This design was run with modified .lib files in place of the original ASAP7 PDK's. Gate delays, capacitances and power were changed (see the excerpt below), so these are not the results of the original ASAP7. The PDK's .lef, .gds and wire RC files are unchanged.

### src/rtl/muldiv_seq_if.sv
// Handshake and result bundle between the MIPS control unit and the MULT/DIV sequencer.
// master = control unit (drives requests), slave = sequencer (drives HI/LO and status).
interface muldiv_seq_if #(
  parameter int WIDTH = 32
);
  logic             start;
  logic             op;
  logic [WIDTH-1:0] a;
  logic [WIDTH-1:0] b;
  logic [WIDTH-1:0] hi;
  logic [WIDTH-1:0] lo;
  logic             busy;
  logic             done;
  logic             div_zero;

  modport master (output start, op, a, b, input hi, lo, busy, done, div_zero);
  modport slave  (input start, op, a, b, output hi, lo, busy, done, div_zero);
endinterface

### src/rtl/muldiv_seq.sv
// Iterative signed MULT/DIV sequencer: shift-add multiply and restoring divide on one shared accumulator.
// Optional macro MULT_EARLY_EXIT_EN: MULT leaves RUN once the remaining multiplier bits are all zero.
module muldiv_seq #(
  parameter int WIDTH = 32
) (
  input logic       clk,
  input logic       reset,
  muldiv_seq_if.slave bus
);
  localparam int CW = $clog2(WIDTH + 1);

  localparam logic [2:0] S_IDLE = 3'd0;
  localparam logic [2:0] S_PREP = 3'd1;
  localparam logic [2:0] S_RUN  = 3'd2;
  localparam logic [2:0] S_FIX  = 3'd3;
  localparam logic [2:0] S_DONE = 3'd4;

  logic [2:0]         state;
  logic               op_r;
  logic               sign_a;
  logic               sign_b;
  logic               dz_r;
  logic [WIDTH-1:0]   abs_a;
  logic [WIDTH-1:0]   abs_b;
  logic [WIDTH-1:0]   hi_r;
  logic [WIDTH-1:0]   lo_r;
  logic [2*WIDTH-1:0] acc;
  logic [2*WIDTH-1:0] acc_next;
  logic [CW-1:0]      cnt;

  logic [WIDTH:0]     msum;
  logic [WIDTH:0]     rem;
  logic [WIDTH-1:0]   diff;
  logic               ge;
  logic               early_exit;
  logic [2*WIDTH-1:0] prod_aligned;
  logic [2*WIDTH-1:0] prod_signed;
  logic [WIDTH-1:0]   quo_signed;
  logic [WIDTH-1:0]   rmd_signed;

  // One iteration: MULT adds the multiplicand into the upper half (carry kept) then shifts right;
  // DIV shifts left and keeps the trial difference only when the divisor fits.
  always_comb begin
    msum     = {1'b0, acc[2*WIDTH-1:WIDTH]} + {1'b0, abs_a};
    rem      = acc[2*WIDTH-1:WIDTH-1];
    ge       = (rem >= {1'b0, abs_b});
    diff     = rem[WIDTH-1:0] - abs_b;
    acc_next = acc;
    if (!op_r) begin
      acc_next = acc[0] ? {msum, acc[WIDTH-1:1]} : {1'b0, acc[2*WIDTH-1:1]};
    end else begin
      acc_next = ge ? {diff, acc[WIDTH-2:0], 1'b1} : {acc[2*WIDTH-2:0], 1'b0};
    end
  end

`ifdef MULT_EARLY_EXIT_EN
  localparam logic [2*WIDTH-1:0] ONE = {{(2*WIDTH-1){1'b0}}, 1'b1};
  logic [CW-1:0]      cnt_next;
  logic [2*WIDTH-1:0] rem_mask;

  // The low cnt_next bits of the shifted accumulator are the multiplier bits still to be consumed;
  // skipped iterations would only shift right, so FIX realigns by the leftover count.
  always_comb begin
    cnt_next     = cnt - CW'(1);
    rem_mask     = (ONE << cnt_next) - ONE;
    early_exit   = !op_r && ((acc_next & rem_mask) == '0);
    prod_aligned = acc >> cnt;
  end
`else
  always_comb begin
    early_exit   = 1'b0;
    prod_aligned = acc;
  end
`endif

  always_comb begin
    prod_signed = (sign_a ^ sign_b) ? -prod_aligned : prod_aligned;
    quo_signed  = (sign_a ^ sign_b) ? -acc[WIDTH-1:0] : acc[WIDTH-1:0];
    rmd_signed  = sign_a ? -acc[2*WIDTH-1:WIDTH] : acc[2*WIDTH-1:WIDTH];
  end

  always_ff @(posedge clk or negedge reset) begin
    if (!reset) begin
      state  <= S_IDLE;
      op_r   <= 1'b0;
      sign_a <= 1'b0;
      sign_b <= 1'b0;
      dz_r   <= 1'b0;
      abs_a  <= '0;
      abs_b  <= '0;
      hi_r   <= '0;
      lo_r   <= '0;
      acc    <= '0;
      cnt    <= '0;
    end else begin
      case (state)
        S_IDLE: begin
          if (bus.start) begin
            op_r   <= bus.op;
            sign_a <= bus.a[WIDTH-1];
            sign_b <= bus.b[WIDTH-1];
            abs_a  <= bus.a[WIDTH-1] ? -bus.a : bus.a;
            abs_b  <= bus.b[WIDTH-1] ? -bus.b : bus.b;
            dz_r   <= 1'b0;
            state  <= S_PREP;
          end
        end
        S_PREP: begin
          cnt <= CW'(WIDTH);
          acc <= op_r ? {{WIDTH{1'b0}}, abs_a} : {{WIDTH{1'b0}}, abs_b};
          if (op_r && (abs_b == '0)) begin
            dz_r  <= 1'b1;
            state <= S_DONE;
          end else begin
            state <= S_RUN;
          end
        end
        S_RUN: begin
          acc <= acc_next;
          cnt <= cnt - CW'(1);
          if ((cnt == CW'(1)) || early_exit) begin
            state <= S_FIX;
          end
        end
        S_FIX: begin
          if (!op_r) begin
            hi_r <= prod_signed[2*WIDTH-1:WIDTH];
            lo_r <= prod_signed[WIDTH-1:0];
          end else begin
            hi_r <= rmd_signed;
            lo_r <= quo_signed;
          end
          cnt   <= '0;
          state <= S_DONE;
        end
        S_DONE: begin
          dz_r  <= 1'b0;
          state <= S_IDLE;
        end
        default: state <= S_IDLE;
      endcase
    end
  end

  assign bus.hi       = hi_r;
  assign bus.lo       = lo_r;
  assign bus.busy     = (state != S_IDLE);
  assign bus.done     = (state == S_DONE);
  assign bus.div_zero = (state == S_DONE) && dz_r;
endmodule

### src/flat_wrapper.sv
// flat-port wrapper written by rule: the top's interface ports become plain ports
module muldiv_seq_flat 
#(
  parameter int WIDTH = 32
)
  (clk, reset, bus_start, bus_op, bus_a, bus_b, bus_hi, bus_lo, bus_busy, bus_done, bus_div_zero);
  muldiv_seq_if #(.WIDTH(WIDTH)) bus_i ();
  input logic clk;
  input logic reset;
  input wire logic [$bits(bus_i.start)-1:0] bus_start;
  input wire logic [$bits(bus_i.op)-1:0] bus_op;
  input wire logic [$bits(bus_i.a)-1:0] bus_a;
  input wire logic [$bits(bus_i.b)-1:0] bus_b;
  output wire logic [$bits(bus_i.hi)-1:0] bus_hi;
  output wire logic [$bits(bus_i.lo)-1:0] bus_lo;
  output wire logic [$bits(bus_i.busy)-1:0] bus_busy;
  output wire logic [$bits(bus_i.done)-1:0] bus_done;
  output wire logic [$bits(bus_i.div_zero)-1:0] bus_div_zero;
  assign bus_i.start = bus_start;
  assign bus_i.op = bus_op;
  assign bus_i.a = bus_a;
  assign bus_i.b = bus_b;
  assign bus_hi = bus_i.hi;
  assign bus_lo = bus_i.lo;
  assign bus_busy = bus_i.busy;
  assign bus_done = bus_i.done;
  assign bus_div_zero = bus_i.div_zero;
  muldiv_seq #(.WIDTH(WIDTH)) u_core (.clk(clk), .reset(reset), .bus(bus_i));
endmodule
### config.mk
export PLATFORM = asap7
export DESIGN_NAME = muldiv_seq_flat
export DESIGN_NICKNAME = d
export VERILOG_FILES = /design/src/rtl/muldiv_seq_if.sv /design/src/rtl/muldiv_seq.sv /design/src/flat_wrapper.sv
export SDC_FILE = /design/constraint.sdc
export NUM_CORES = 1
export LEC_CHECK = 0
export BUFFER_PORTS_ARGS = -buffer_cell BUFx2_ASAP7_75t_R
export CORE_MARGIN = 1
export CORE_UTILIZATION = 50
export CORNER = TC
export DETAILED_ROUTE_END_ITERATION = 10
export GPL_TIMING_DRIVEN = 0
export PLACE_DENSITY = 0.7
export SLEW_MARGIN = 20
export SYNTH_ARGS = -nofsm -noshare
export SYNTH_HDL_FRONTEND = slang
export SYNTH_SLANG_ARGS = --single-unit
export TC_NLDM_LIB_FILES = /design/modified/asap7sc7p5t_AO_RVT_TT_nldm_211120.lib /design/modified/asap7sc7p5t_INVBUF_RVT_TT_nldm_220122.lib /design/modified/asap7sc7p5t_OA_RVT_TT_nldm_211120.lib /design/modified/asap7sc7p5t_SIMPLE_RVT_TT_nldm_211120.lib /design/modified/asap7sc7p5t_SEQ_RVT_TT_nldm_220123.lib
### constraint.sdc
# times in ps, capacitances in fF
create_clock -name clk -period 817 [get_ports clk]
set_input_delay 122.55 -clock clk [delete_from_list [all_inputs] [get_ports clk]]
set_output_delay 122.55 -clock clk [all_outputs]
set_load 1 [all_outputs]
### asap7_excerpts/config.mk
# Excerpt of asap7/config.mk
# A value set with ?= is a default, which the design's own settings replace.
export DONT_USE_CELLS          = *x1p*_ASAP7* *xp*_ASAP7*
export DONT_USE_CELLS          += SDF* ICG*
export IO_PLACER_H             ?= M4
export IO_PLACER_V             ?= M5
export MIN_ROUTING_LAYER       ?= M2
export MIN_CLK_ROUTING_LAYER   ?= M4
export MAX_ROUTING_LAYER       ?= M7
### asap7_excerpts/tech.lef
# Excerpt of asap7/lef/asap7_tech_1x_201209.lef
LAYER M2
  TYPE ROUTING ;
  DIRECTION HORIZONTAL ;
  WIDTH 0.018 ;
  PITCH 0.045 0.036 ;
END M2
LAYER M3
  TYPE ROUTING ;
  DIRECTION VERTICAL ;
  PITCH 0.036 ;
  WIDTH 0.018 ;
END M3
LAYER M4
  TYPE ROUTING ;
  DIRECTION HORIZONTAL ;
  PITCH 0.048 ;
  WIDTH 0.024 ;
END M4
LAYER M5
  TYPE ROUTING ;
  DIRECTION VERTICAL ;
  PITCH 0.048 ;
  WIDTH 0.024 ;
END M5
LAYER M6
  TYPE ROUTING ;
  DIRECTION HORIZONTAL ;
  PITCH 0.064 ;
  WIDTH 0.032 ;
END M6
LAYER M7
  TYPE ROUTING ;
  DIRECTION VERTICAL ;
  PITCH 0.064 ;
  WIDTH 0.032 ;
  TYPE ROUTING ;
  DIRECTION VERTICAL ;
END M7
# Excerpt of asap7/lef/asap7sc7p5t_28_R_1x_220121a.lef
SITE asap7sc7p5t
  CLASS CORE ;
  SIZE 0.054 BY 0.270 ;
END asap7sc7p5t
### asap7_excerpts/setRC.tcl
# Excerpt of asap7/setRC.tcl
# kohm/um and fF/um, for estimates until the routed wires are extracted.
set_layer_rc -layer M2 -resistance 4.62311E-02 -capacitance 1.84542E-01
set_layer_rc -layer M3 -resistance 3.63251E-02 -capacitance 1.53955E-01
set_layer_rc -layer M4 -resistance 2.03083E-02 -capacitance 1.89434E-01
set_layer_rc -layer M5 -resistance 1.93005E-02 -capacitance 1.71593E-01
set_layer_rc -layer M6 -resistance 1.18619E-02 -capacitance 1.76146E-01
set_layer_rc -layer M7 -resistance 1.25311E-02 -capacitance 1.47030E-01
set_wire_rc -signal -resistance 3.23151E-02 -capacitance 1.73323E-01
set_wire_rc -clock -resistance 5.13971E-02 -capacitance 1.44549E-01
### asap7_excerpts/modified/cells.lib
/* Modified .lib (not the original ASAP7 values) */
/* Excerpt of the modified library that the flow read. It holds, for a selection of cell families,
   the type with the most total area after synthesis of the first run. Some cells of the worst setup
   path after synthesis of the first run are included. Some of that path's arcs have their delay
   table, with only the index points near the path's slews and loads. Where several tables fit an
   arc's edges, the slowest sets its delay; tables that set no delay on this path are left out. The
   other tables are samples, cut to their first index points. Units and nominal conditions, the same
   in each file, are given once. Other cells, attributes and tables are omitted. */
/* /design/modified/asap7sc7p5t_AO_RVT_TT_nldm_211120.lib (modified) */
library (asap7sc7p5t_AO_RVT_TT_nldm_211120) {
  delay_model : table_lookup;
  capacitive_load_unit (1,ff);
  leakage_power_unit : "1pW";
  time_unit : "1ps";
  voltage_unit : "1V";
  nom_voltage : 0.7;
  lu_table_template (delay_template_7x7_x1) {
    variable_1 : input_net_transition;
    variable_2 : total_output_net_capacitance;
  }
  power_lut_template (power_template_7x7_x1) {
    variable_1 : input_transition_time;
    variable_2 : total_output_net_capacitance;
  }
  cell (AO21x1_ASAP7_75t_R) {
    area : 0.08748;
    leakage_power () {
      value : 174.72;
    }
    pin (Y) {
      direction : output;
      function : "(A1 * A2) + (B)";
      timing () {
        related_pin : "B";
        timing_sense : positive_unate;
        timing_type : combinational;
        when : "(!A1 * A2)";
        cell_fall (delay_template_7x7_x1) {
          index_1 ("10, 20");
          index_2 ("0.72, 1.44");
          values ( \
            "33.9699, 38.6692", \
            "37.9108, 42.5788" \
          );
        }
      }
      internal_power () {
        related_pin : "B";
        when : "(!A1 * !A2)";
        rise_power (power_template_7x7_x1) {
          index_1 ("5, 10");
          index_2 ("0.72, 1.44");
          values ( \
            "0.0616539, 0.0641269", \
            "0.0591163, 0.0614496" \
          );
        }
      }
    }
    pin (A1) {
      direction : input;
      capacitance : 0.528224;
    }
    pin (A2) {
      direction : input;
      capacitance : 0.541519;
    }
    pin (B) {
      direction : input;
      capacitance : 0.5422;
    }
  }
}
/* /design/modified/asap7sc7p5t_INVBUF_RVT_TT_nldm_220122.lib (modified) */
library (asap7sc7p5t_INVBUF_RVT_TT_nldm_211120) {
  lu_table_template (delay_template_7x7_x1) {
    variable_1 : input_net_transition;
    variable_2 : total_output_net_capacitance;
  }
  cell (BUFx2_ASAP7_75t_R) {
    area : 0.0729;
    leakage_power () {
      value : 223.739;
    }
    pin (Y) {
      direction : output;
      function : "A";
    }
    pin (A) {
      direction : input;
      capacitance : 0.507565;
    }
  }
  cell (BUFx3_ASAP7_75t_R) {
    area : 0.08748;
    pin (Y) {
      direction : output;
      function : "A";
      timing () {
        related_pin : "A";
        timing_sense : positive_unate;
        timing_type : combinational;
        cell_fall (delay_template_7x7_x1) {
          index_1 ("5, 10, 20");
          index_2 ("2.88, 5.76");
          values ( \
            "19.244, 23.0779", \
            "20.9777, 24.8101", \
            "24.7211, 28.5323" \
          );
        }
      }
    }
    pin (A) {
      direction : input;
      capacitance : 0.59811;
    }
  }
  cell (INVx1_ASAP7_75t_R) {
    area : 0.04374;
    leakage_power () {
      value : 43.485;
    }
    pin (Y) {
      direction : output;
      function : "!A";
      timing () {
        related_pin : "A";
        timing_sense : negative_unate;
        timing_type : combinational;
        cell_rise (delay_template_7x7_x1) {
          index_1 ("5, 10");
          index_2 ("0.72, 1.44");
          values ( \
            "6.28551, 8.95554", \
            "7.91642, 10.5705" \
          );
        }
      }
    }
    pin (A) {
      direction : input;
      capacitance : 0.644725;
    }
  }
}
/* /design/modified/asap7sc7p5t_OA_RVT_TT_nldm_211120.lib (modified) */
library (asap7sc7p5t_OA_RVT_TT_nldm_211120) {
  lu_table_template (delay_template_7x7_x1) {
    variable_1 : input_net_transition;
    variable_2 : total_output_net_capacitance;
  }
  cell (OA21x2_ASAP7_75t_R) {
    area : 0.10206;
    leakage_power () {
      value : 289.85;
    }
    pin (Y) {
      direction : output;
      function : "(A1 * B) + (A2 * B)";
      timing () {
        related_pin : "A2";
        timing_sense : positive_unate;
        timing_type : combinational;
        cell_fall (delay_template_7x7_x1) {
          index_1 ("20, 40");
          index_2 ("1.44, 2.88, 5.76");
          values ( \
            "33.0682, 37.1201, 43.8365", \
            "40.1099, 44.1853, 50.9301" \
          );
        }
      }
    }
    pin (A1) {
      direction : input;
      capacitance : 0.477028;
    }
    pin (A2) {
      direction : input;
      capacitance : 0.503006;
    }
    pin (B) {
      direction : input;
      capacitance : 0.492482;
    }
  }
}
/* /design/modified/asap7sc7p5t_SIMPLE_RVT_TT_nldm_211120.lib (modified) */
library (asap7sc7p5t_SIMPLE_RVT_TT_nldm_211120) {
  lu_table_template (delay_template_7x7_x1) {
    variable_1 : input_net_transition;
    variable_2 : total_output_net_capacitance;
  }
  power_lut_template (power_template_7x7_x1) {
    variable_1 : input_transition_time;
    variable_2 : total_output_net_capacitance;
  }
  cell (AND2x2_ASAP7_75t_R) {
    area : 0.08748;
    leakage_power () {
      value : 242.653;
    }
    pin (Y) {
      direction : output;
      function : "(A * B)";
      timing () {
        related_pin : "A";
        timing_sense : positive_unate;
        timing_type : combinational;
        cell_rise (delay_template_7x7_x1) {
          index_1 ("5, 10, 20");
          index_2 ("1.44, 2.88");
          values ( \
            "17.4632, 20.6834", \
            "18.5518, 21.7623", \
            "20.6265, 23.8314" \
          );
        }
      }
    }
    pin (A) {
      direction : input;
      capacitance : 0.589658;
    }
    pin (B) {
      direction : input;
      capacitance : 0.642113;
    }
  }
  cell (MAJx2_ASAP7_75t_R) {
    area : 0.13122;
    leakage_power () {
      value : 151.414;
    }
    pin (Y) {
      direction : output;
      function : "(A * B) + (A * C) + (B * C)";
      timing () {
        related_pin : "A";
        timing_sense : positive_unate;
        timing_type : combinational;
        cell_rise (delay_template_7x7_x1) {
          index_1 ("5, 10, 20");
          index_2 ("1.44, 2.88, 5.76");
          values ( \
            "26.822, 31.5815, 39.6627", \
            "28.6478, 33.3978, 41.4787", \
            "32.6515, 37.3829, 45.4628" \
          );
        }
      }
    }
    pin (A) {
      direction : input;
      capacitance : 0.65738;
    }
    pin (B) {
      direction : input;
      capacitance : 1.24048;
    }
    pin (C) {
      direction : input;
      capacitance : 1.05491;
    }
  }
  cell (NAND2x1_ASAP7_75t_R) {
    area : 0.08748;
    leakage_power () {
      value : 97.622;
    }
    pin (Y) {
      direction : output;
      function : "(!A) + (!B)";
      timing () {
        related_pin : "A";
        timing_sense : negative_unate;
        timing_type : combinational;
        cell_rise (delay_template_7x7_x1) {
          index_1 ("5, 10, 20");
          index_2 ("0.72, 1.44");
          values ( \
            "15.2543, 19.6117", \
            "17.776, 22.2764", \
            "23.1535, 27.5691" \
          );
        }
      }
    }
    pin (A) {
      direction : input;
      capacitance : 1.17832;
    }
    pin (B) {
      direction : input;
      capacitance : 1.17849;
    }
  }
  cell (NOR2x1_ASAP7_75t_R) {
    area : 0.08748;
    leakage_power () {
      value : 73.8565;
    }
    pin (Y) {
      direction : output;
      function : "(!A * !B)";
      timing () {
        related_pin : "A";
        timing_sense : negative_unate;
        timing_type : combinational;
        cell_rise (delay_template_7x7_x1) {
          index_1 ("5, 10, 20");
          index_2 ("0.72, 1.44");
          values ( \
            "12.9146, 16.8187", \
            "15.0069, 18.9418", \
            "18.3289, 22.7074" \
          );
        }
      }
    }
    pin (A) {
      direction : input;
      capacitance : 0.871183;
    }
    pin (B) {
      direction : input;
      capacitance : 0.884947;
    }
  }
  cell (OR2x2_ASAP7_75t_R) {
    area : 0.08748;
    pin (Y) {
      direction : output;
      function : "(A) + (B)";
      timing () {
        related_pin : "B";
        timing_sense : positive_unate;
        timing_type : combinational;
        cell_fall (delay_template_7x7_x1) {
          index_1 ("5, 10, 20");
          index_2 ("1.44, 2.88, 5.76");
          values ( \
            "22.2854, 25.6565, 31.2145", \
            "23.6167, 26.972, 32.5526", \
            "26.7753, 30.1312, 35.7164" \
          );
        }
      }
    }
    pin (A) {
      direction : input;
      capacitance : 0.420575;
    }
    pin (B) {
      direction : input;
      capacitance : 0.432234;
    }
  }
  cell (OR3x1_ASAP7_75t_R) {
    area : 0.08748;
    leakage_power () {
      value : 104.714;
    }
    pin (Y) {
      direction : output;
      function : "(A) + (B) + (C)";
    }
    pin (A) {
      direction : input;
      capacitance : 0.490952;
    }
    pin (B) {
      direction : input;
      capacitance : 0.459041;
    }
    pin (C) {
      direction : input;
      capacitance : 0.459279;
    }
  }
  cell (TIEHIx1_ASAP7_75t_R) {
    area : 0.04374;
    leakage_power () {
      value : 0.94698;
    }
    pin (H) {
      direction : output;
      function : "1";
    }
  }
  cell (XNOR2x2_ASAP7_75t_R) {
    area : 0.16038;
    leakage_power () {
      value : 196.326;
    }
    pin (Y) {
      direction : output;
      function : "(A * B) + (!A * !B)";
      internal_power () {
        related_pin : "B";
        when : "!A";
        rise_power (power_template_7x7_x1) {
          index_1 ("5, 10");
          index_2 ("1.44, 2.88, 5.76");
          values ( \
            "0.264433, 0.268666, 0.272825", \
            "0.262295, 0.266352, 0.270359" \
          );
        }
      }
    }
    pin (A) {
      direction : input;
      capacitance : 1.05047;
    }
    pin (B) {
      direction : input;
      capacitance : 1.01558;
    }
  }
  cell (XOR2x2_ASAP7_75t_R) {
    area : 0.16038;
    pin (Y) {
      direction : output;
      function : "(A * !B) + (!A * B)";
      timing () {
        related_pin : "B";
        timing_sense : negative_unate;
        timing_type : combinational;
        when : "A";
        cell_rise (delay_template_7x7_x1) {
          index_1 ("10, 20");
          index_2 ("1.44, 2.88");
          values ( \
            "47.6421, 52.911", \
            "52.4578, 57.726" \
          );
        }
      }
    }
    pin (A) {
      direction : input;
      capacitance : 0.994504;
    }
    pin (B) {
      direction : input;
      capacitance : 1.04979;
    }
  }
}
/* /design/modified/asap7sc7p5t_SEQ_RVT_TT_nldm_220123.lib (modified) */
library (asap7sc7p5t_SEQ_RVT_TT_nldm_220123) {
  lu_table_template (delay_template_7x7) {
    variable_1 : input_net_transition;
    variable_2 : total_output_net_capacitance;
  }
  power_lut_template (passive_power_template_7x1) {
    variable_1 : input_transition_time;
  }
  cell (DFFASRHQNx1_ASAP7_75t_R) {
    area : 0.37908;
    leakage_power () {
      value : 251.043;
    }
    pin (QN) {
      direction : output;
      function : "IQN";
      timing () {
        related_pin : "CLK";
        timing_sense : non_unate;
        timing_type : rising_edge;
        cell_rise (delay_template_7x7) {
          index_1 ("5, 10");
          index_2 ("0.72, 1.44, 2.88");
          values ( \
            "55.3889, 60.9904, 70.2017", \
            "57.2516, 62.8512, 72.0688" \
          );
        }
      }
    }
    pin (CLK) {
      direction : input;
      capacitance : 0.449012;
      internal_power () {
        when : "(!D * !RESETN * !SETN * !QN)";
        rise_power (passive_power_template_7x1) {
          index_1 ("5, 10");
          values ( \
            "0.213611, 0.211286" \
          );
        }
      }
    }
    pin (D) {
      direction : input;
      capacitance : 0.544829;
    }
    pin (RESETN) {
      direction : input;
      capacitance : 0.717596;
    }
    pin (SETN) {
      direction : input;
      capacitance : 1.04707;
    }
    ff (IQN,IQNN) {
      clear : "!SETN";
      clocked_on : "CLK";
      next_state : "!D";
      preset : "!RESETN";
    }
  }
}
(results with the modified .lib)
[After elaboration in Yosys (flattened, before gate mapping)]
Index checks and enable logic that the tools add are counted.
Operators by class
  add/subtract/negate cells: 8
  multiply operators: 0
  div/mod/pow operators: 0
  order comparisons: 1
  equal/unequal tests: 8
  shift operators: 0
  multiplexer cells: 20
  bitwise gates (word level): 1
  reduce and logical (&&, ||, !) cells: 11
Operator list (count)
  2-to-1 mux 64 bit: 4
  2-to-1 mux 32 bit: 7
  negation 32 bit: 4
  case mux 64 bit (2 select lines): 1
  negation 64 bit: 1
  adder 32 x 32 -> 33 bit: 1
  greater-or-equal comparator 33 x 32 -> 1 bit: 1
  logical NOT 32 bit: 1
  subtractor 32 bit: 1
  case mux 6 bit (3 select lines): 1
  case mux 3 bit (4 select lines): 1
  2-to-1 mux 3 bit: 3
  nonzero test 3 bit: 3
  equality test 3 x 2 -> 1 bit, second input constant: 2
  equality test 6 x 1 -> 1 bit, second input constant: 1
  subtractor 6 x 1 -> 6 bit, second input constant: 1
  != test 2 x 1 -> 1 bit, second input constant: 2
  AND reduction 2 bit: 2
  equality test 3 x 1 -> 1 bit, second input constant: 1
  equality test 3 bit, second input constant: 1
  logical NOT 3 bit: 1
  case mux 1 bit (3 select lines): 1
  AND reduction 3 bit: 1
  logical AND 1 bit: 2
  other kinds (4): 5
Word-level totals
  register bits: 205
  bits in latches: 0
  RAM bits: 0
  ROM bits: 0
  input port bits: 68
  output and inout port bits: 67
  memories: 0

[Logic depth before layout (Yosys ltp)]
Gate-level depths: netlist of the first run.
  depth in word-level cells: 4
  gate-level depth with buffers: 15

[Worst setup path before layout of the first run]
Ideal clock, no wire load.
  path type: input port to flip-flop
  from: input bus_b[4]
  to: register u_core.abs_b[30]
  setup time: 26.4 ps
  data arrival time: 602.1 ps
  data required time: 790.6 ps
  path slack: 188.5 ps
  stages: 12
  path buffers: 1
  path through: OR5x1 OR4x1 OR3x1 OR5x1 OR3x1 OR2x2 BUFx3 OR3x1 OA21x2 AO21x1 XOR2x2 AO21x1
Between the ends
  longest elaborated chain between the ends: 2
RTL lines
  from (decl): line flat_wrapper.sv:13  | input wire logic [$bits(bus_i.b)-1:0] bus_b;
  negation 32 bit: line muldiv_seq.sv:103  | abs_b <= bus.b[WIDTH-1] ? -bus.b : bus.b;
  2-to-1 mux 32 bit: line muldiv_seq.sv:103
  to (signal assigned): line muldiv_seq.sv:103
  to (decl): line muldiv_seq.sv:24  | logic [WIDTH-1:0] abs_b;
No other way between the ends.
A chain may end at the register's enable or synchronous reset.

[Final worst setup path of the first run]
  from: register u_core.abs_b[0]
  to: register u_core.acc[52]
Between the ends
  longest elaborated chain between the ends: 4
  elaborated cells between the ends (all ways): 5
RTL lines
  subtractor 32 bit or greater-or-equal comparator 33 x 32 -> 1 bit (tied branches): line muldiv_seq.sv:47, muldiv_seq.sv:46
  2-to-1 mux 64 bit *: line muldiv_seq.sv:52  | acc_next = ge ? {diff, acc[WIDTH-2:0], 1'b1} : {acc[2*WIDTH-2:0], 1'b0};
  2-to-1 mux 64 bit *: line muldiv_seq.sv:49  | if (!op_r) begin
  case mux 64 bit (2 select lines) *: line muldiv_seq.sv:96  | case (state)
  to (signal assigned): line muldiv_seq.sv:110  | acc <= op_r ? {{WIDTH{1'b0}}, abs_a} : {{WIDTH{1'b0}}, abs_b};
  to (signal assigned): line muldiv_seq.sv:119  | acc <= acc_next;
  to (decl): line muldiv_seq.sv:27  | logic [2*WIDTH-1:0] acc;
Every way passes the cells marked *; elsewhere a longest branch is shown, timed or not.

[The excerpt's cells in the synthesized netlist of the first run]
Cells by type
  DFFASRHQNx1: count 205, total area 77.711 sq um
  XNOR2x2: count 179, total area 28.708 sq um
  AO21x1: count 239, total area 20.908 sq um
  AND2x2: count 209, total area 18.283 sq um
  OA21x2: count 172, total area 17.554 sq um
  BUFx2: count 197, total area 14.361 sq um
  XOR2x2: count 80, total area 12.830 sq um
  NAND2x1: count 135, total area 11.810 sq um
  INVx1: count 169, total area 7.392 sq um
  MAJx2: count 56, total area 7.348 sq um
  OR3x1: count 57, total area 4.986 sq um
  OR2x2: count 54, total area 4.724 sq um
  NOR2x1: count 35, total area 3.062 sq um
  BUFx3: count 5, total area 0.437 sq um
  TIEHIx1: count 1, total area 0.044 sq um
  types not in the excerpt (24): count 421, total area 50.432 sq um
  all cells: count 2214, total area 280.592 sq um

[Cell delays on the worst setup path before layout of the first run]
Ideal clock, no wire load.
Start of the path
  path type: input port to flip-flop
  arrival at the input port: 122.6 ps
Arcs
  OR5x1: pins E to Y, edges fall to fall, input slew 0.0 ps, load 3.01 fF, cell delay 55.5 ps
  OR4x1: pins D to Y, edges fall to fall, input slew 31.7 ps, load 2.53 fF, cell delay 49.6 ps
  OR3x1: pins C to Y, edges fall to fall, input slew 26.0 ps, load 2.95 fF, cell delay 41.2 ps
  OR5x1: pins E to Y, edges fall to fall, input slew 26.1 ps, load 3.55 fF, cell delay 62.7 ps
  OR3x1: pins B to Y, edges fall to fall, input slew 35.2 ps, load 1.61 fF, cell delay 37.9 ps
  OR2x2: pins B to Y, edges fall to fall, input slew 18.0 ps, load 0.60 fF, cell delay 24.2 ps
  BUFx3: pins A to Y, edges fall to fall, input slew 8.2 ps, load 4.41 fF, cell delay 22.4 ps
  OR3x1: pins C to Y, edges fall to fall, input slew 14.9 ps, load 2.50 fF, cell delay 37.3 ps
  OA21x2: pins A2 to Y, edges fall to fall, input slew 23.2 ps, load 1.58 fF, cell delay 34.6 ps
  AO21x1: pins B to Y, edges fall to fall, input slew 14.0 ps, load 1.04 fF, cell delay 37.6 ps
  XOR2x2: pins B to Y, edges fall to rise, input slew 18.4 ps, load 0.54 fF, cell delay 48.4 ps
  AO21x1: pins A2 to Y, edges rise to rise, input slew 12.4 ps, load 0.54 fF, cell delay 28.1 ps
End of the path
  data arrival time: 602.1 ps
  data required time: 790.6 ps
  path slack: 188.5 ps

(results with the modified .lib)
==> flow_summary.ini, run 1 <==
[outcome]
status = finished, final reports clean

[cells_and_area]
instances_no_fill = 2749
layout-drive-gt1-share = 0.4548
final_cell_mix = BUFx2, AO21x1, AND2x2, DFFASRHQNx1, TIEHIx1
antenna_cells = 0
nets = 2638
synthToLayoutAreaGrowth_pct = 10.80
finalInstanceArea_um2 = 310.9
final_common_cell = BUFx2

[critical_path]
worst-path-max-fanout = 4
reg2reg_slack_ps = 125
worst_r2r_endpoint = u_core.acc[52]$_DFFE_PN0P_
path_cells = INVx1 -> AND2x2 -> FAx1 -> MAJx2 -> MAJx2 -> AO21x1 -> AO211x2 -> AO21x1 -> XNOR2x2 -> AND2x2 -> XNOR2x2 -> AO32x1 -> OR2x2 -> BUFx2
path_class = flip-flop to flip-flop
reg2reg_depth = 14
crit_arrival_ps = 769
slowest_stage = DFFASRHQNx1
cp-start-kind = flip-flop
end_kind = flip-flop
slowest_delay_ps = 85
required_ps = 894
timing.rr.start = u_core.abs_b[0]$_DFFE_PN0P_

[die]
row_count = 87
fp.coreArea_um2 = 555.6
dieArea_um2 = 659.9
io_pins = 135
die_w_um = 25.69
die_y_um = 25.69
start_util = 0.5050

[sta]
final_hold_viol_count = 0
fin_crit_sh = 0.8468
rsz0062_at_grt = false
fmax_ghz = 1.446
tightest_slew_ps = 183.8
fin_skew_ps = 8.314
worst_slew_margin_rel = 0.4256
finalSetupTns_ps = 0
finalSetupViolations = 0
drv_slew = 0
period_needed_ps = 691.8

[global_routing]
grt_max_degree = 82
grt_pass1_wl_mm = 11.59
track_usage = 0.1413
grt-ovfl-total = 0
grt_pass1_vias = 19742

[routing]
viasPerCell = 8.190
vias = 22514
ant_nets = 0
post_drt_wl_per_cell_um = 2.909
drt_first_pass_iters = 6
dr.first_iter.drc_count = 469
drt-total-wl_mm = 7.997
drc = 0

[power]
leakage_uw = 0.2931
p_total_uw = 2996
powerDensity_nw_per_um2 = 9637
peakVddDrop_mv = 2.880

[job]
cap_violations = 0

[clock_tree]
ctsLongestPathBuffers = 3
cts_hold_buf = 0
cts_resized = 0
ctsHtreeMaxLevel = 1
cts_made_buffers = 14
cts_root_buf = BUFx8
cts_tree = done
cts.sinks = 205
postCtsSetupBuffers = 0
path_clk_slew_ps = 17
clk_latency_ps = 88

[synthesis]
yosysSeqAreaShare = 0.2770
synth-seq-cells = 205
synth_flop_cell = DFFASRHQNx1
postSynthAreaPerCell_um2 = 0.1267
async_flop_share = 1.000
syn_area_um2 = 280.6
syn_inst = 2214
synthDistinctLibCells = 39
yosys_warnings = 1

[placement]
dp_cells = 2726
dp_hpwl_mm = 6.528
place.gp.congestion = 0.6753
port_buffers = 132
dpl_cell_area_um2 = 305.2

[hold_path]
min_path_type = primary input to asynchronous set/reset pin
==> logic make-up after synthesis <==
logic type	count (synthesis)	share of synthesized area
and+or+nand+nor	670	0.2168
xor gates and xnor gates	261	0.1493
DFF	205	0.2770
adders and majority gates	58	0.02764
AOI/OAI and AO/OA	647	0.2499
other	1	0.0001559
buffers and inverters	372	0.07929
==> cell usage after synthesis, drive strengths merged (10+ instances only) <==
library cell / n / area, um^2
AND4: 58 / 5.919
BUF: 202 / 14.80
AO32: 41 / 4.782
NAND2: 135 / 11.81
AND3: 79 / 6.911
OAI21: 37 / 4.316
OR4: 13 / 1.327
XNOR2: 181 / 29.06
AND5: 14 / 1.633
NOR2: 35 / 3.062
AND2: 209 / 18.28
AO221: 16 / 2.333
MAJ: 56 / 7.348
OR3: 57 / 4.986
OR2: 54 / 4.724
AO21: 239 / 20.91
INV: 170 / 7.450
OA211: 35 / 4.082
AO22: 13 / 1.706
DFFASRHQN: 205 / 77.71
OA31: 10 / 2.187
AOI211: 17 / 2.974
XOR2: 80 / 12.83
OA21: 172 / 17.55
AOI21: 44 / 5.132
==> sequential cells by signal (all words and copies together), names as in the netlist <==
| register | count |
|---|---|
| u_core.cnt | 6 |
| u_core.abs_a | 32 |
| u_core.bus.hi | 32 |
| u_core.sign_b | 1 |
| u_core.state | 3 |
| u_core.sign_a | 1 |
| u_core.abs_b | 32 |
| u_core.acc | 64 |
| u_core.dz_r | 1 |
| u_core.bus.lo | 32 |
| u_core.op_r | 1 |
==> final cells by class <==
class                           instances  area (um^2)
Buffer                                202        14.80
Tap cell                              174        5.074
Clock buffer                           19        5.161
Tie cell                              205        8.967
Clock inverter                          4       0.5395
Inverter                              170        7.450
Timing Repair Buffer                  134        10.60
Multi-Input combinational cell       1636        180.6
Fill cell                            2940        244.7
Sequential cell                       205        77.71
==> critical path: cells and delay by family, from the launching register on <==
kind | cells | cell delay [ps]
AOI/OAI and AO/OA | 4 | 242
xor gates and xnor gates | 2 | 98
adders and majority gates | 3 | 121
buffers and inverters | 2 | 54
DFF | 1 | 85
and+or+nand+nor | 3 | 78
==> worst max-delay path by stage <==
stage | startpoint | endpoint | slack, ps | cells past startpoint
after global placement | u_core.acc[31]$_DFFE_PN0P_ | u_core.acc[52]$_DFFE_PN0P_ | 140 | 14
after detailed placement | bus_b[0] | u_core.abs_b[30]$_DFFE_PN0P_ | 134 | 13
after CTS | u_core.abs_b[0]$_DFFE_PN0P_ | u_core.acc[52]$_DFFE_PN0P_ | 135 | 14
after global routing | u_core.abs_b[0]$_DFFE_PN0P_ | u_core.acc[52]$_DFFE_PN0P_ | 120 | 14
final | u_core.abs_b[0]$_DFFE_PN0P_ | u_core.acc[52]$_DFFE_PN0P_ | 125 | 14
after floorplan | bus_b[4] | u_core.abs_b[30]$_DFFE_PN0P_ | 189 | 12
==> routing by layer <==
| metal | up-vias | track usage | part of all wire | routed length, um |
|---|---|---|---|---|
| M7 | - | 0.001852 | 0.0015 | 12 |
| M6 | 6 | 0.0004708 | 0.00038 | 3 |
| M5 | 8 | 0.03225 | 0.035 | 276 |
| M4 | 194 | 0.03283 | 0.14 | 1082 |
| M3 | 1805 | 0.2927 | 0.49 | 3903 |
| M2 | 12445 | 0.3278 | 0.34 | 2719 |
| M1 | 8056 | - | - | - |
==> stage by stage <==
step,worst slack [ps],hold slack [ps],util
after global placement,140.3,65.01,0.5476
after CTS,135.0,36.43,0.5596
final,125.2,36.48,0.5596
after detailed placement,133.6,65.10,0.5493
after global routing,120.2,35.86,0.5596
after floorplan,188.5,61.69,-
==> power breakdown <==
group          internal (uW)  switching [uW]  total [uW]
logic                    960            1300        2260
registers                397             101         498
clock network            125             109         234
Power figures use the tool's default switching activity.
==> inputs of run 2 (changes only) <==
--- a/config.mk
+++ b/config.mk
@@ -11,7 +11,7 @@
 export CORNER = TC
 export DETAILED_ROUTE_END_ITERATION = 10
 export GPL_TIMING_DRIVEN = 0
-export PLACE_DENSITY = 0.7
+export PLACE_DENSITY = 0.72
 export SLEW_MARGIN = 20
 export SYNTH_ARGS = -nofsm -noshare
 export SYNTH_HDL_FRONTEND = slang
==> constraint.sdc (replaced) <==
# times in ps, capacitances in fF
create_clock -name clk -period 580 [get_ports clk]
set_input_delay 87 -clock clk [delete_from_list [all_inputs] [get_ports clk]]
set_output_delay 87 -clock clk [all_outputs]
set_load 1 [all_outputs]
(results with the modified .lib)
==> flow_summary.ini, run 2 (same netlist as run 1, synthesis figures left out) <==
[routing]
viasPerCell = 8.175
ant_nets = 0
vias = 22914
drt_first_pass_iters = 4
post_drt_wl_per_cell_um = 2.861
drt-total-wl_mm = 8.020
dr.first_iter.drc_count = 463
m3_length_mm = 3.910
wl_m2_mm = 2.684
drc = 0
wl_m4_mm = 1.131

[sta]
drv_slew = 0
finalSetupTns_ps = -10.26
tightest_slew_ps = 138.8
rsz0062_at_grt = true
holdWs_ps = 18.34
finalSetupViolations = 3
fin_skew_ps = 8.141
final_hold_viol_count = 0
fin_crit_sh = 1.007
timing.final.ws_setup_ps = -4.155
worst_slew_margin_rel = 0.5661
period_needed_ps = 584.2
fmax_ghz = 1.712

[die]
die_y_um = 25.69
start_util = 0.5050
dieArea_um2 = 659.9
fp.coreArea_um2 = 555.6
row_count = 87
die_w_um = 25.69
io_pins = 135

[cells_and_area]
largest_reg_flops = 64
top_register = u_core.acc
instances_no_fill = 2803
final_core_util = 0.5714
finalInstanceArea_um2 = 317.5
nets = 2691
synthToLayoutAreaGrowth_pct = 13.14
antenna_cells = 0
fill_cells = 2912
layout-drive-gt1-share = 0.4736
final_cell_mix = BUFx2, AO21x1, AND2x2, DFFASRHQNx1, TIEHIx1
final_common_cell = BUFx2

[clock_tree]
ctsLongestPathBuffers = 3
clk_latency_ps = 87
cts.sinks = 205
cts_root_buf = BUFx8
path_clk_slew_ps = 16
ctsHtreeMaxLevel = 1
cts_tree = done
cts_made_buffers = 14

[critical_path]
reg2reg_depth = 15
end_kind = flip-flop
timing.rr.start = u_core.acc[32]$_DFFE_PN0P_
required_ps = 659
reg2reg_slack_ps = -4
path_class = flip-flop to flip-flop
worst_r2r_endpoint = u_core.acc[57]$_DFFE_PN0P_
cp-start-kind = flip-flop
worst-path-max-fanout = 3
crit_arrival_ps = 663

[placement]
dp_hpwl_mm = 6.498
dpl_cell_area_um2 = 305.8
dp_cells = 2727
port_buffers = 132
place.gp.congestion = 0.6733

[global_routing]
grt-ovfl-total = 0
grt_pass1_vias = 19991
grt_max_degree = 58
track_usage = 0.1413
grt_pass1_wl_mm = 11.64

[power]
peakVddDrop_mv = 4.202
powerDensity_nw_per_um2 = 13680
leakage_uw = 0.3112

[hold_path]
min_path_type = primary input to asynchronous set/reset pin

[outcome]
violations = negative setup slack
status = finished, violations left

[job]
cap_violations = 0
## run 2: per-stage QoR
step | power [uW] | setup slack, ps
after floorplan | 3268 | -13.09
after global placement | 3809 | -63.32
after detailed placement | 3843 | -66.49
after CTS | 4258 | -13.35
after global routing | 4477 | -18.56
final | 4344 | -4.155
## run 2: final cells by class
class / count / area, um^2 / share of cell area
multi-input combinational: 1636 / 181.1 / 0.5705
clock inverter: 3 / 0.2624 / 0.0008267
inverter: 170 / 7.494 / 0.02361
timing repair buffer: 189 / 15.92 / 0.05015
sequential: 205 / 77.71 / 0.2448
clock buffer: 21 / 5.584 / 0.01759
buffer: 200 / 15.32 / 0.04827
tap: 174 / 5.074 / 0.01598
tie: 205 / 8.967 / 0.02824
## run 2: what timing repair did
item,CTS,global route
setup buffers,40,14
pin swaps,39,21
endpoints found under the setup margin,32,23
gates resized for setup,33,13
hold endpoints to repair,0,1
hold buffers,0,1
## run 2: how the worst max path moves through the flow
stage,startpoint,endpoint,cells past startpoint
3_5_place_dp,u_core.acc[33]$_DFFE_PN0P_,u_core.acc[58]$_DFFE_PN0P_,12
2_1_floorplan,u_core.acc[32]$_DFFE_PN0P_,u_core.acc[49]$_DFFE_PN0P_,15
3_3_place_gp,u_core.acc[33]$_DFFE_PN0P_,u_core.acc[58]$_DFFE_PN0P_,12
5_1_grt,u_core.acc[36]$_DFFE_PN0P_,u_core.acc[58]$_DFFE_PN0P_,12
4_1_cts,u_core.acc[32]$_DFFE_PN0P_,u_core.acc[49]$_DFFE_PN0P_,14
6_report,u_core.acc[32]$_DFFE_PN0P_,u_core.acc[57]$_DFFE_PN0P_,15
## run 2: metal layers
| metal | part of all wire | vias to the layer above | track usage |
|---|---|---|---|
| M1 | - | 8164 | - |
| M2 | 0.33 | 12612 | 0.3256 |
| M3 | 0.49 | 1904 | 0.2923 |
| M4 | 0.14 | 226 | 0.03793 |
| M5 | 0.036 | 8 | 0.03141 |
| M6 | 0.00075 | 0 | 0 |
| M7 | 0 | - | 0 |
## run 2: where the power goes
part / total [uW] / internal, uW / leakage, uW / switching [uW]
Clock: 343 / 190 / 0.0144 / 153
Combinational: 3310 / 1430 / 0.265 / 1880
Sequential: 691 / 559 / 0.0317 / 132
Total: 4340 / 2180 / 0.311 / 2160
## run 2: worst max-delay path, stage by stage (launching register included)
cell         delay, ps
DFFASRHQNx1         70
BUFx6f              26
OR2x2               25
FAx1                34
INVx1               15
MAJx2               37
OA21x2              34
OR5x1               50
NAND2x2             31
BUFx6f              23
AND3x4              25
AO21x1              31
XNOR2x2             51
AND2x2              19
XNOR2x2             38
AO222x2             64
==> inputs of run 3 (changes only) <==
--- a/config.mk
+++ b/config.mk
@@ -12,6 +12,7 @@
 export DETAILED_ROUTE_END_ITERATION = 10
 export GPL_TIMING_DRIVEN = 0
 export PLACE_DENSITY = 0.72
+export REMOVE_ABC_BUFFERS = 1
 export SLEW_MARGIN = 20
 export SYNTH_ARGS = -nofsm -noshare
 export SYNTH_HDL_FRONTEND = slang
(results with the modified .lib)
==> flow_summary.ini, run 3 (same netlist as run 1, synthesis figures left out) <==
[outcome]
status = finished, violations left
violations = negative setup slack

[critical_path]
end_kind = flip-flop
crit_arrival_ps = 652
path_class = flip-flop to flip-flop
path_cells = BUFx3 -> OR2x2 -> FAx1 -> INVx1 -> MAJx2 -> OA21x2 -> OR5x1 -> NAND2x2 -> AO32x1 -> XNOR2x2 -> AND2x2 -> XNOR2x2 -> AO32x1 -> AO21x1
slowest_delay_ps = 62
cp-startpoint = u_core.acc[32]$_DFFE_PN0P_
cp-start-kind = flip-flop
worst_r2r_endpoint = u_core.acc[49]$_DFFE_PN0P_
reg2reg_slack_ps = -10
timing.rr.start = u_core.acc[32]$_DFFE_PN0P_
slowest_stage = DFFASRHQNx1
required_ps = 642
critical-path-top-delay-family = compound AO/OA/AOI/OAI gates
critPathBufInv = 2
worst-path-max-fanout = 4
reg2reg_depth = 14

[routing]
vias = 22134
drc = 0
ant_nets = 0
post_drt_wl_per_cell_um = 2.601
dr.first_iter.drc_count = 545
drt-total-wl_mm = 7.135
drt_first_pass_iters = 4
viasPerCell = 8.069

[cells_and_area]
finalInstanceArea_um2 = 318.0
top_register = u_core.acc
antenna_cells = 0
fill_cells = 2959
synthToLayoutAreaGrowth_pct = 13.33
final_cell_mix = AO21x1, AND2x2, DFFASRHQNx1, TIEHIx1, XNOR2x2
largest_reg_flops = 64
final_common_cell = AO21x1
layout-drive-gt1-share = 0.4620
nets = 2633

[die]
die_y_um = 25.69
fp.coreArea_um2 = 555.6
die_w_um = 25.69
start_util = 0.5050
io_pins = 135
dieArea_um2 = 659.9
row_count = 87

[sta]
period_needed_ps = 589.7
fin_crit_sh = 1.017
worst_slew_margin_rel = 0.3291
finalSetupViolations = 8
fmax_ghz = 1.696
fin_skew_ps = 10.39
tightest_slew_ps = 214.7
drv_slew = 0
timing.final.ws_setup_ps = -9.706
rsz0062_at_grt = true
final_hold_viol_count = 0

[power]
leakage_uw = 0.3230
p_total_uw = 4332
powerDensity_nw_per_um2 = 13620
peakVddDrop_mv = 4.364

[global_routing]
grt_max_degree = 74
grt_pass1_wl_mm = 10.70
grt-ovfl-total = 0
grt_pass1_vias = 19390
track_usage = 0.1258

[placement]
dp_hpwl_mm = 5.311
dpl_cell_area_um2 = 297.6
port_buffers = 134
place.gp.congestion = 0.6322

[clock_tree]
cts_made_buffers = 14
cts_root_buf = BUFx8
path_clk_slew_ps = 17
cts_tree = done
cts.sinks = 205
clk_latency_ps = 88
ctsLongestPathBuffers = 3
cts_hold_buf = 0
ctsHtreeMaxLevel = 1

[hold_path]
min_path_type = primary input to asynchronous set/reset pin

[job]
cap_violations = 0
run 3: cell count changes in the layout (fill, tap and decap cells not counted), moves of 8 or more:
cell,delta
BUFx2,-182
BUFx6f,+37
BUFx3,+72
BUFx4f,+8
run 3: worst max path at each step:
| stage | slack [ps] | cells after the start | end |
|---|---|---|---|
| floorplan | -354 | 5 | u_core.acc[58]$_DFFE_PN0P_ |
| detailed placement | -141 | 13 | u_core.abs_a[31]$_DFFE_PN0P_ |
| global placement | -658 | 5 | u_core.acc[58]$_DFFE_PN0P_ |
| finish | -10 | 14 | u_core.acc[49]$_DFFE_PN0P_ |
| global route | -15 | 14 | u_core.acc[49]$_DFFE_PN0P_ |
| CTS | 1 | 14 | u_core.acc[49]$_DFFE_PN0P_ |
run 3: cell type report:
class,count,area (um^2),share of cell area
clock buffers,19,5.759,0.01811
clock inverters,3,0.2333,0.0007336
inverters,170,7.538,0.02370
multi-input cells,1638,181.6,0.5710
flip-flops and latches,205,77.71,0.2444
well taps,174,5.074,0.01596
tie cells,205,8.967,0.02820
repair buffers,329,31.16,0.09798
run 3: per-layer routing:
metal  GRT usage  wire (um)  up-vias
M1             -          -     8044
M2        0.2933       2470    12320
M3        0.2618       3555     1627
M4       0.03532        952      141
M5       0.02014        152        2
M6             0          3        0
M7             0          0        -
run 3: metrics by stage:
step / utilization / hold WS, ps / setup WS [ps] / cells / setup TNS, ps
floorplan: - / 61.91 / -353.9 / 2216 / -38168
detailed placement: 0.5356 / 65.44 / -141.2 / 2574 / -3754
global placement: 0.5212 / 64.28 / -657.8 / 2524 / -77683
global route: 0.5724 / 6.460 / -15.48 / 2743 / -94.84
finish: 0.5724 / 8.963 / -9.706 / 2743 / -35.87
CTS: 0.5648 / 8.274 / 1.082 / 2702 / 0
run 3: timing repair:
action | in CTS | in global routing
setup buffers | 104 | 39
pin swaps | 31 | 34
gates cloned | 2 | 0
endpoints found under the hold margin | 0 | 0
resized for setup | 16 | 10
setup endpoints to repair | 74 | 23
run 3: where the power goes:
group	internal, uW	switching, uW
Clock	200	156
Sequential	560	294
Combinational	1480	1640
Total	2240	2090
